===== src/rtl/wisc_pkg.sv =====
// Shared WISC definitions: opcode map and flag-update classification.
package wisc_pkg;

    localparam int unsigned OPC_W = 4;

    localparam logic [OPC_W-1:0] OPC_ADD    = 4'h0;
    localparam logic [OPC_W-1:0] OPC_SUB    = 4'h1;
    localparam logic [OPC_W-1:0] OPC_XOR    = 4'h2;
    localparam logic [OPC_W-1:0] OPC_RED    = 4'h3;
    localparam logic [OPC_W-1:0] OPC_SLL    = 4'h4;
    localparam logic [OPC_W-1:0] OPC_SRA    = 4'h5;
    localparam logic [OPC_W-1:0] OPC_ROR    = 4'h6;
    localparam logic [OPC_W-1:0] OPC_PADDSB = 4'h7;
    localparam logic [OPC_W-1:0] OPC_LW     = 4'h8;
    localparam logic [OPC_W-1:0] OPC_SW     = 4'h9;
    localparam logic [OPC_W-1:0] OPC_LLB    = 4'hA;
    localparam logic [OPC_W-1:0] OPC_LHB    = 4'hB;
    localparam logic [OPC_W-1:0] OPC_B      = 4'hC;
    localparam logic [OPC_W-1:0] OPC_BR     = 4'hD;
    localparam logic [OPC_W-1:0] OPC_PCS    = 4'hE;
    localparam logic [OPC_W-1:0] OPC_HLT    = 4'hF;

    // Which architectural flags an opcode writes.
    typedef enum logic [1:0] {
        FC_NONE = 2'd0,
        FC_Z    = 2'd1,
        FC_ZVN  = 2'd2
    } flag_class_e;

    // Arithmetic ops write all flags; logic/shift ops write only Z.
    function automatic flag_class_e flag_class(input logic [OPC_W-1:0] opc);
        flag_class_e fc;
        fc = FC_NONE;
        case (opc)
            OPC_ADD, OPC_SUB:                   fc = FC_ZVN;
            OPC_XOR, OPC_SLL, OPC_SRA, OPC_ROR: fc = FC_Z;
            default:                            fc = FC_NONE;
        endcase
        return fc;
    endfunction

endpackage


===== src/rtl/flag_reg.sv =====
// Architectural Z/V/N flag register with per-bit load enables.
module flag_reg (
    input  logic clk,
    input  logic rst_n,
    input  logic en_z,
    input  logic en_v,
    input  logic en_n,
    input  logic d_z,
    input  logic d_v,
    input  logic d_n,
    output logic q_z,
    output logic q_v,
    output logic q_n
);

    logic z_q, v_q, n_q;
    logic z_d, v_d, n_d;

    // Each flag reloads only when its own enable is set.
    always_comb begin
        z_d = z_q;
        v_d = v_q;
        n_d = n_q;
        if (en_z) z_d = d_z;
        if (en_v) v_d = d_v;
        if (en_n) n_d = d_n;
    end

    // Flag state register.
    always_ff @(posedge clk or negedge rst_n) begin
        if (!rst_n) begin
            z_q <= 1'b0;
            v_q <= 1'b0;
            n_q <= 1'b0;
        end else begin
            z_q <= z_d;
            v_q <= v_d;
            n_q <= n_d;
        end
    end

    assign q_z = z_q;
    assign q_v = v_q;
    assign q_n = n_q;

endmodule


===== src/rtl/ex_mem_flag_stage.sv =====
// EX/MEM pipeline register with stall/flush and ownership of the Z/V/N flags.
module ex_mem_flag_stage
    import wisc_pkg::*;
#(
    parameter int unsigned DATA_W = 16,
    parameter int unsigned REG_AW = 4
) (
    input  logic              clk,
    input  logic              rst_n,
    input  logic              stall,
    input  logic              flush,
    input  logic              ex_valid,
    input  logic [OPC_W-1:0]  ex_opcode,
    input  logic [DATA_W-1:0] ex_result,
    input  logic              ex_ovfl,
    input  logic [REG_AW-1:0] ex_dst,
    input  logic              ex_reg_wen,
    input  logic              ex_mem_ren,
    input  logic              ex_mem_wen,
    input  logic [DATA_W-1:0] ex_st_data,
    input  logic              ex_halt,
    output logic              mem_valid,
    output logic [DATA_W-1:0] mem_result,
    output logic [REG_AW-1:0] mem_dst,
    output logic              mem_reg_wen,
    output logic              mem_mem_ren,
    output logic              mem_mem_wen,
    output logic [DATA_W-1:0] mem_st_data,
    output logic              mem_halt,
    output logic              flag_z,
    output logic              flag_v,
    output logic              flag_n,
    output logic              flag_pending
);

    logic              valid_q,   valid_d;
    logic [DATA_W-1:0] result_q,  result_d;
    logic [REG_AW-1:0] dst_q,     dst_d;
    logic              reg_wen_q, reg_wen_d;
    logic              mem_ren_q, mem_ren_d;
    logic              mem_wen_q, mem_wen_d;
    logic [DATA_W-1:0] st_data_q, st_data_d;
    logic              halt_q,    halt_d;

    flag_class_e fc;
    logic        load_flags;

    // Next-state mux: flush beats stall beats load; controls die with bubbles.
    always_comb begin
        valid_d   = valid_q;
        result_d  = result_q;
        dst_d     = dst_q;
        reg_wen_d = reg_wen_q;
        mem_ren_d = mem_ren_q;
        mem_wen_d = mem_wen_q;
        st_data_d = st_data_q;
        halt_d    = halt_q;
        if (flush) begin
            valid_d   = 1'b0;
            result_d  = '0;
            dst_d     = '0;
            reg_wen_d = 1'b0;
            mem_ren_d = 1'b0;
            mem_wen_d = 1'b0;
            st_data_d = '0;
            halt_d    = 1'b0;
        end else if (!stall) begin
            valid_d   = ex_valid;
            result_d  = ex_result;
            dst_d     = ex_dst;
            reg_wen_d = ex_reg_wen & ex_valid;
            mem_ren_d = ex_mem_ren & ex_valid;
            mem_wen_d = ex_mem_wen & ex_valid;
            st_data_d = ex_st_data;
            halt_d    = ex_halt & ex_valid;
        end
    end

    // Stage register.
    always_ff @(posedge clk or negedge rst_n) begin
        if (!rst_n) begin
            valid_q   <= 1'b0;
            result_q  <= '0;
            dst_q     <= '0;
            reg_wen_q <= 1'b0;
            mem_ren_q <= 1'b0;
            mem_wen_q <= 1'b0;
            st_data_q <= '0;
            halt_q    <= 1'b0;
        end else begin
            valid_q   <= valid_d;
            result_q  <= result_d;
            dst_q     <= dst_d;
            reg_wen_q <= reg_wen_d;
            mem_ren_q <= mem_ren_d;
            mem_wen_q <= mem_wen_d;
            st_data_q <= st_data_d;
            halt_q    <= halt_d;
        end
    end

    // Flags move only when a real instruction is actually loaded into the stage.
    always_comb begin
        fc         = flag_class(ex_opcode);
        load_flags = ex_valid & ~flush & ~stall;
    end

    flag_reg u_flag_reg (
        .clk   (clk),
        .rst_n (rst_n),
        .en_z  (load_flags & (fc != FC_NONE)),
        .en_v  (load_flags & (fc == FC_ZVN)),
        .en_n  (load_flags & (fc == FC_ZVN)),
        .d_z   (ex_result == '0),
        .d_v   (ex_ovfl),
        .d_n   (ex_result[DATA_W-1]),
        .q_z   (flag_z),
        .q_v   (flag_v),
        .q_n   (flag_n)
    );

    assign flag_pending = ex_valid & (fc != FC_NONE);

    assign mem_valid   = valid_q;
    assign mem_result  = result_q;
    assign mem_dst     = dst_q;
    assign mem_reg_wen = reg_wen_q;
    assign mem_mem_ren = mem_ren_q;
    assign mem_mem_wen = mem_wen_q;
    assign mem_st_data = st_data_q;
    assign mem_halt    = halt_q;

endmodule

===== config.mk =====
export PLATFORM = ihp-sg13g2
export DESIGN_NAME = ex_mem_flag_stage
export DESIGN_NICKNAME = d
export VERILOG_FILES = /design/src/rtl/wisc_pkg.sv /design/src/rtl/flag_reg.sv /design/src/rtl/ex_mem_flag_stage.sv
export SDC_FILE = /design/constraint.sdc
export NUM_CORES = 1
export LEC_CHECK = 0
export BUFFER_PORTS_ARGS = -buffer_cell sg13g2_buf_2
export CAP_MARGIN = 20
export CORE_MARGIN = 17
export CORE_UTILIZATION = 45
export CTS_BUF_LIST = sg13g2_buf_16
export DETAILED_ROUTE_END_ITERATION = 8
export PLACE_DENSITY = 0.77
export SYNTH_ARGS = -nofsm -noshare
export SYNTH_HDL_FRONTEND = slang
export SYNTH_SLANG_ARGS = --single-unit

===== constraint.sdc =====
create_clock -name clk -period 1.6 [get_ports clk]
set_clock_uncertainty 0.05 [all_clocks]
set_input_delay 0.32 -clock clk [delete_from_list [all_inputs] [get_ports clk]]
set_output_delay 0.32 -clock clk [all_outputs]
set_load 0.01 [all_outputs]

==> metrics.md, run 1 <==
| Metric | Value |
|---|---|
| Crit-path cells | buf_2, nor2b_2, and2_1, buf_2 |
| Int Power | 2.49 mW |
| DR vias | 1675 |
| Compound-gate portion of the synthesized area | 10.8% |
| Largest net degree at the start of global routing | 9 |
| Logic pwr share | 7.3% |
| Clock sinks | 44 |
| Leakage | 187 nW |
| Final ANT Viol Nets | 0 |
| Reg-to-reg endpoint | mem_result[14] |
| RSZ-0062 raised after global routing | no |
| Remaining DRCs | 0 |
| Crit path kind | input port to output pin |
| Peak supply drop | 6.22 mV |
| Max Slew Vio Count | 0 |
| Worst path arrival time | 680 ps |
| Crit-path leading delay family | simple AND/OR/NAND/NOR gates |
| Largest cells by area after synthesis | dfrbpq_1, a21oi_1, nand2b_1, nand2_1, mux2_1 |
| Gr usage total | 7.38% |
| Num tapcells | 0 |
| Avg WL per Cell | 25.2 microns |
| Hold crit path type | register to register |
| Gr ovfl total | 0 |
| Crit-path most repeated cell | buf_2 |
| R2R depth | 2 |
| Top_reg_cell synth | dfrbpq_1 |
| Vias in the first global route | 1836 |
| Bufs and invs on worst path | 2 |
| Share of cells above drive strength 1 | 34.0% |
| RR Startpoint | mem_result[14] |
| Cell Count, Final, Fillers Out | 312 |
| Core ar. | 7300 sq um |
| Clk buf depth | 2 |
| Cts hold-fix bufs | 0 |
| Net switching power | 0.461 mW |
| Worst endpoint required time | 1230 ps |
| Crit path launch type | input port |
| Total Wirelength | 7870 microns |
| DR vias/cell | 5.37 |
| Slowest cell on crit path | nor2b_2 |
| Total CTS buffers | 9 |
| Iteration-0 DRC Markers | 66 |
| Area Growth Syn to Fin | 38.3% |
| Clk pwr share | 39.1% |
| Tmin final | 1050 ps |
| Relative slew margins | 90.2% |
| Insertion delay to the later sink of the worst-skew pair | 160 ps |
| Flop-to-flop setup slack | 1080 ps |
| Largest family of logic cells by synthesized area | simple AND/OR/NAND/NOR gates |
| Top cells by count, synth | dfrbpq_1, a21oi_1, nand2_1 |
| Sw frac | 15.6% |
| Sequential fraction of design power | 53.5% |
| Setup bufs post-CTS | 0 |
| Final Hold Vio Count | 0 |
| Pwr/cell area | 612 nW/um^2 |
| Crit path depth | 4 |
| Mux contribution to synthesized area | 1.56% |
| Initial Utilization | 47.8% |
| TritonCTS clock tree | done |
| Unique masters post-synth | 18 |
| Max-fanout violation count | 0 |
| Post-cts sizing count | 0 |
| Hold Path Sink | mem_st_data[12] |
| Fraction of the mapped netlist area in simple logic gates | 21.7% |
| DP Wirelength | 6390 microns |
| Worst Max-Slew Pin Slew | 246 ps |
| Post-synth top area share | 61.7% |
| First-pass GRT wire length | 11800 microns |
| Max Cap Viol | 0 |
| Yosys reg bits | 44 |
| Post-layout nets | 360 |
| CP endpoint kind | output pin |
| Die area | 14900 sq um |
| Critical Path Fanout Max | 3 |
| CP Launch Point | ex_valid |
| DIE WIDTH | 122 microns |
| Sequential area share after synthesis | 61.7% |
| Fmax | 954 MHz |
| Hold path depth | 2 |
| Pre-antenna DRT Iters | 4 |
| Most numerous cell in the Yosys netlist | dfrbpq_1 |
| Num rows | 22 |
| Setup-failing EPs final | 0 |
| IO buf count | 94 |
| Net Count, Synth | 242 |
| Synth Warn # | 1 |
| Hold path start | mem_st_data[12] |
| Clk root buf | buf_16 |
| Final worst-path cycle share | 65.5% |
| Ant diodes | 0 |
| DIE HEIGHT | 122 microns |
| IO Pins | 95 |
| Xor and xnor area share after synthesis | 0% |
| Clock-pin slew on the worst setup and hold paths | 20 ps |
| Mapped Area | 3490 sq um |
| Crit-path max cell delay | 120 ps |
| RD Place Congestion | 0.562 |
| Post-synth top area cell | dfrbpq_1 |
| Initial antenna violation count | 0 |
| Avg Synthesized Cell Area | 18.2 sq um |
| Fin Setup TNS | 0 ps |
| Post-synthesis cell count | 192 |
| Placed cells | 299 |
| H-tree Lvls | 3 |
| Run status | completed |
-- worst max-delay path by stage --
stage / to / slack, ps
floorplan: flag_pending / 710
global placement: u_flag_reg.q_z / 440
detailed placement: u_flag_reg.q_z / 380
CTS: flag_pending / 550
global route: u_flag_reg.q_z / 520
finish: flag_pending / 550
-- power groups by stage --
stage	sequential [mW]	combinational (mW)	clock (mW)
after floorplan	1.60	0.0803	0
after global placement	1.59	0.214	0
after detailed placement	1.59	0.218	0
after CTS	1.58	0.220	1.17
after global routing	1.59	0.238	1.21
final	1.58	0.217	1.16
-- stage by stage --
step	area, sq um	hold slack [ps]	power (mW)	utilization (%)	worst slack, ps
after floorplan	3490	250	1.68	-	710
after global placement	4400	237	1.81	60.3	440
after detailed placement	4400	241	1.81	60.3	380
after CTS	4830	248	2.98	66.1	548
after global routing	4830	260	3.04	66.1	519
final	4830	246	2.96	66.1	551
-- worst min-delay path, delay by kind of cell (launching register included) --
family | cells | cell delay (ps)
AO/OA/AOI/OAI | 1 | 50
flip-flops | 1 | 170
AND/OR/NAND/NOR | 1 | 40
-- state kept, by name, indices dropped and copies added (netlist names) --
register	cells
mem_halt	1
mem_valid	1
u_flag_reg.q_v	1
mem_result	16
mem_st_data	16
u_flag_reg.q_n	1
mem_mem_ren	1
mem_dst	4
u_flag_reg.q_z	1
mem_reg_wen	1
mem_mem_wen	1
-- placed cells by master (no fill, tap or decap) --
cell type | netlist | routed
buf_2 | 4 | 94
buf_1 | 7 | 26
nand2_1 | 37 | 37
a22oi_1 | 4 | 4
and2_1 | 1 | 1
nor2_2 | 1 | 1
nor2b_2 | 1 | 1
buf_4 | 1 | 1
nor2b_1 | 1 | 1
nand3_1 | 2 | 2
inv_1 | 0 | 4
nor4_1 | 4 | 4
buf_16 | 0 | 9
mux2_1 | 3 | 3
dfrbpq_1 | 44 | 44
a21oi_1 | 37 | 37
and4_1 | 1 | 1
nor2_1 | 6 | 6
nand2b_1 | 36 | 36
-- cell type report --
type                       instances  area [sq um]
clock buffer                       9           408
sequential                        44          2160
multi-input combinational        134          1190
timing repair buffer             121          1060
clock inverter                     4          21.8
fill                             378          2470
-- cells by family after synthesis --
group / Yosys count
simple gates: 90
flops: 44
buf+inv: 14
compound gates: 41
mux: 3
-- metal layers --
layer,track usage [%],vias up,wire [microns]
Metal1,-,913,-
Metal5,0,-,0
Metal3,12.2,22,3690
Metal4,0,0,123
Metal2,18.0,740,4050
Note: power is estimated with default switching activity, not from simulation.
==> run 2, diff against run 1 <==
Clock period 1.6 ns to 1.09 ns, I/O delays scaled along.
==> run 2 against run 1 <==
Against the previous run:
- wire length shrank 3.6%
- non-clock buffer count up 3
- global-route usage fell by 0.35 points
- total power rose by 47%
- final area up 1.8%
- clock power grew 47%
- die area unchanged
- highest routed layer unchanged
==> metrics.md, run 2 (synthesis gave the netlist of run 1 again) <==
| Metric | Value |
|---|---|
| Run status | completed |
| Relative slew margins | 88.5% |
| Tmin final | 877 ps |
| Final worst-path cycle share | 80.5% |
| Worst path arrival time | 870 ps |
| Ant diodes | 0 |
| Worst endpoint required time | 1080 ps |
| Fillcell total | 359 |
| Avg WL per Cell | 24.1 microns |
| Post-cts sizing count | 0 |
| Cell Count, Final, Fillers Out | 315 |
| H-tree Lvls | 3 |
| Max-fanout violation count | 0 |
| Max Cap Viol | 0 |
| Post-layout nets | 363 |
| Pre-antenna DRT Iters | 4 |
| Initial Utilization | 47.8% |
| Total Wirelength | 7580 microns |
| Wire length on Metal4 | 70 microns |
| Remaining DRCs | 0 |
| Setup bufs post-CTS | 0 |
| Peak supply drop | 12.0 mV |
| DIE HEIGHT | 122 microns |
| Final Hold Vio Count | 0 |
| Crit path kind | input port to register |
| RSZ-0062 raised after global routing | no |
| Worst Max-Slew Pin Slew | 288 ps |
| Commonest non-fill, non-tap cell in the layout | buf_2 |
| DR vias/cell | 5.28 |
| Critical Path Fanout Max | 2 |
| Placed cells | 302 |
| Leakage | 188 nW |
| Insertion delay to the later sink of the worst-skew pair | 160 ps |
| Max Slew Vio Count | 0 |
| Gr ovfl total | 0 |
| Vias in the first global route | 1780 |
| Core ar. | 7300 sq um |
| Clock sinks | 44 |
| DIE WIDTH | 122 microns |
| Fmax | 1140 MHz |
| Num rows | 22 |
| Pwr/cell area | 884 nW/um^2 |
| Clock-pin slew on the worst setup and hold paths | 20 ps |
| Die area | 14900 sq um |
| Hold crit path type | input port to register |
| Setup-failing EPs final | 0 |
| Num tapcells | 0 |
| Crit path launch type | input port |
| Metal3 routed WL | 3690 microns |
| Clk root buf | buf_16 |
| First-pass GRT wire length | 11300 microns |
| Share of cells above drive strength 1 | 36.2% |
| IO Pins | 95 |
| DR vias | 1662 |
| Gr usage total | 7.03% |
| Total CTS buffers | 9 |
| IO buf count | 94 |
| Cts hold-fix bufs | 0 |
| Metal2 wire length | 3830 microns |
| Largest net degree at the start of global routing | 9 |
| Fin Setup TNS | 0 ps |
| DP Wirelength | 6140 microns |
| Initial antenna violation count | 0 |
| Final ANT Viol Nets | 0 |
| Power Total | 4.35 mW |
| TritonCTS clock tree | done |
| Clk buf depth | 2 |
| Iteration-0 DRC Markers | 90 |
| Most frequent cells in the layout | buf_2, dfrbpq_1, nand2_1, a21oi_1, nand2b_1 |
| CP endpoint kind | register |
| Area Growth Syn to Fin | 40.8% |
| RD Place Congestion | 0.584 |
run 2: changes by cell type in the layout (fill, tap and decap cells not counted):
cell	before	now
buf_1	26	21
buf_2	94	99
buf_4	1	0
buf_8	0	4
run 2: final timing paths:
path	start	to	slack (ps)	cells past startpoint
worst max-delay path	ex_result[1]	u_flag_reg.q_z	210	4
worst min-delay path	ex_mem_ren	mem_mem_ren	190	3
worst max register to register	mem_reg_wen	mem_reg_wen	580	2
max in group asynchronous	rst_n	mem_result[3]	440	3
worst min register to register	mem_st_data[5]	mem_st_data[5]	250	2
min in group asynchronous	rst_n	mem_st_data[0]	270	1
run 2: stage by stage:
step	util [%]	cell area (sq um)	hold slack (ps)	worst slack [ps]
floorplan	-	3490	250	307
global placement	61.5	4490	235	56.3
detailed placement	61.5	4490	242	57.1
CTS	67.4	4920	175	232
global route	67.4	4920	190	200
finish	67.4	4920	190	213
run 2: routing by layer:
layer | track usage [%] | part of all wire, % | vias up
Metal5 | 0 | 0 | -
Metal4 | 0 | 0.92 | 0
Metal3 | 12.1 | 49 | 17
Metal2 | 16.5 | 50 | 731
Metal1 | - | - | 914
run 2: layout make-up:
cell class / count / area (sq um) / area share, %
Clock buffer: 9 / 408 / 8.30
Clock inverter: 4 / 21.8 / 0.442
Multi-Input combinational cell: 134 / 1190 / 24.2
Sequential cell: 44 / 2160 / 43.8
Timing Repair Buffer: 124 / 1140 / 23.3
run 2: worst max-delay path, stage by stage:
cell,delay [ps]
buf_2,60
nor4_1,280
and4_1,220
mux2_1,90
run 2: power breakdown:
| part | switching (mW) | internal, mW | total (mW) |
|---|---|---|---|
| sequential | 0.0291 | 2.29 | 2.32 |
| combinational | 0.157 | 0.173 | 0.330 |
| clock | 0.486 | 1.21 | 1.70 |
==> run 3, diff against run 2 <==
Settings changed: ABC_AREA set to 1.
Clock period 1.09 ns to 0.85 ns, I/O delays scaled along.
==> run 3 against run 2 <==
Against the previous run:
- sequential share of layout area increased by 0.081 points
- die area decreased by 1.8%
- global-route usage increased by 0.29 points
- critical path type is now input port to output pin
- largest cell class unchanged
==> metrics.md, run 3 <==
| Metric | Value |
|---|---|
| Net Count, Synth | 260 |
| Grt Metal2 use | 17.9% |
| Share of cells above drive strength 1 | 37.2% |
| Remaining DRCs | 0 |
| Sequential fraction of design power | 53.7% |
| Top cells by count, synth | nand2_1, dfrbpq_1, inv_1 |
| Peak supply drop | 20.1 mV |
| Setup bufs post-CTS | 0 |
| WHS | 126 ps |
| Cts hold-fix bufs | 0 |
| Grt peak-use layer | Metal2 |
| Vias in the first global route | 1813 |
| DIE WIDTH | 121 microns |
| Most numerous cell in the Yosys netlist | nand2_1 |
| Crit-path most repeated cell | buf_2 |
| Insertion delay to the later sink of the worst-skew pair | 160 ps |
| Crit-path max cell delay | 110 ps |
| Initial antenna violation count | 0 |
| Metal3 GRT Util | 12.0% |
| Net switching power | 0.859 mW |
| Clk root buf | buf_16 |
| DR vias | 1675 |
| Sequential area share after synthesis | 63.3% |
| Worst endpoint required time | 630 ps |
| Avg Synthesized Cell Area | 16.2 sq um |
| Tmin final | 770 ps |
| Sw frac | 15.4% |
| Worst Max-Slew Pin Slew | 116 ps |
| Slowest cell on crit path | nand2b_1 |
| Mapped Area | 3410 sq um |
| Max Cap Viol | 0 |
| Worst path arrival time | 550 ps |
| Initial Utilization | 47.4% |
| Fmax | 1300 MHz |
| Clk pwr share | 38.8% |
| Gr ovfl total | 0 |
| Post-synth top area share | 63.3% |
| Top_reg_cell synth | dfrbpq_1 |
| Largest cells by area after synthesis | dfrbpq_1, o21ai_1, nand2_1, inv_1, nor2_1 |
| Avg WL per Cell | 22.5 microns |
| Cell area after layout | 4910 sq um |
| Post-layout nets | 381 |
| IO Pins | 95 |
| Post-synthesis cell count | 210 |
| H-tree Lvls | 3 |
| Fillcell total | 350 |
| Hold crit path type | input port to register |
| RSZ-0062 raised after global routing | no |
| Core ar. | 7190 sq um |
| Critical Path Fanout Max | 3 |
| Dpl ws | -45.7 ps |
| DP Wirelength | 6350 microns |
| Most frequent cells in the layout | buf_2, nand2_1, inv_1, dfrbpq_1, o21ai_1 |
| Fin Setup TNS | 0 ps |
| Relative slew margins | 95.4% |
| Die area | 14600 sq um |
| Largest net degree at the start of global routing | 9 |
| Unique masters post-synth | 14 |
| RD Place Congestion | 0.536 |
| Area Growth Syn to Fin | 44.1% |
| Run status | completed |
| Clock sinks | 44 |
| Int Power | 4.70 mW |
| Crit path launch type | input port |
| Iteration-0 DRC Markers | 87 |
| Ant diodes | 0 |
| Area post-placement | 4480 sq um |
| Gr usage total | 7.32% |
| TritonCTS clock tree | done |
| First-pass GRT wire length | 11600 microns |
| Pre-antenna DRT Iters | 4 |
| Setup-failing EPs final | 0 |
| Yosys reg bits | 44 |
| Commonest non-fill, non-tap cell in the layout | buf_2 |
| Num rows | 22 |
| DIE HEIGHT | 121 microns |
| Total Wirelength | 7510 microns |
| Max-fanout violation count | 0 |
| Final worst-path cycle share | 90.6% |
| Max Slew Vio Count | 0 |
| Final ANT Viol Nets | 0 |
| Final worst setup slack | 79.7 ps |
| IO buf count | 94 |
| CP endpoint kind | output pin |
| Synth Warn # | 1 |
| DR vias/cell | 5.03 |
| Post-synth top area cell | dfrbpq_1 |
| Clk buf depth | 2 |
| Leakage | 181 nW |
| Crit-path cells | buf_2, nand2_1, nand2b_1, nor2_1, buf_2 |
| Num tapcells | 0 |
| Clock-pin slew on the worst setup and hold paths | 20 ps |
| Pwr/cell area | 1130 nW/um^2 |
| Logic pwr share | 7.4% |
| Final Hold Vio Count | 0 |
| Crit path kind | input port to output pin |
| Post-cts sizing count | 0 |
| Total CTS buffers | 9 |
| GR Util Metal4 | 0% |
run 3: stage by stage:
step,util [%],std cells,power (mW)
after CTS,68.4,333,5.59
final,68.4,333,5.56
after global routing,68.4,333,5.72
after global placement,62.4,320,3.41
after floorplan,-,210,3.14
after detailed placement,62.4,320,3.43
run 3: cell type report:
cell class,instances,area [sq um],area share [%]
Clock buffer,9,408,8.31
Clock inverter,4,21.8,0.443
Inverter,44,245,4.99
Multi-Input combinational cell,113,918,18.7
Sequential cell,44,2160,43.9
Timing Repair Buffer,119,1160,23.7
run 3: worst max-delay path, delay by kind of cell:
family | cells | cell delay, ps
buffers and inverters | 2 | 160
and+or+nand+nor | 3 | 230
run 3: power groups by stage:
| stage | clock network (mW) | logic [mW] | registers (mW) |
|---|---|---|---|
| after floorplan | 0 | 0.116 | 3.03 |
| after global placement | 0 | 0.409 | 3.01 |
| after detailed placement | 0 | 0.418 | 3.01 |
| after CTS | 2.18 | 0.419 | 2.99 |
| after global routing | 2.26 | 0.458 | 3.00 |
| final | 2.16 | 0.413 | 2.99 |
run 3: path summary, 6_finish.rpt:
path / from / end / slack (ps) / depth (start not counted)
max in group asynchronous: rst_n / mem_result[7] / 310 / 3
hold / removal: ex_st_data[12] / mem_st_data[12] / 130 / 3
min in group asynchronous: rst_n / mem_st_data[3] / 190 / 1
setup reg to reg: mem_st_data[11] / mem_st_data[11] / 310 / 2
setup / recovery: ex_opcode[1] / flag_pending / 80 / 5
hold reg to reg: u_flag_reg.q_v / u_flag_reg.q_v / 240 / 2
run 3: metal layers:
metal | wire length (microns) | share of wire (%)
Metal4 | 70 | 0.93
Metal2 | 3960 | 53
Metal3 | 3480 | 46
Metal5 | 0 | 0
run 3: kinds of logic (layout without fill, tap and decap cells):
kind of cell    count (synthesis)  count (layout)  share of synthesized area (%)
flops                          44              44                           63.3
compound gates                 42              42                           11.2
buf+inv                        53             176                           9.80
simple gates                   71              71                           15.8
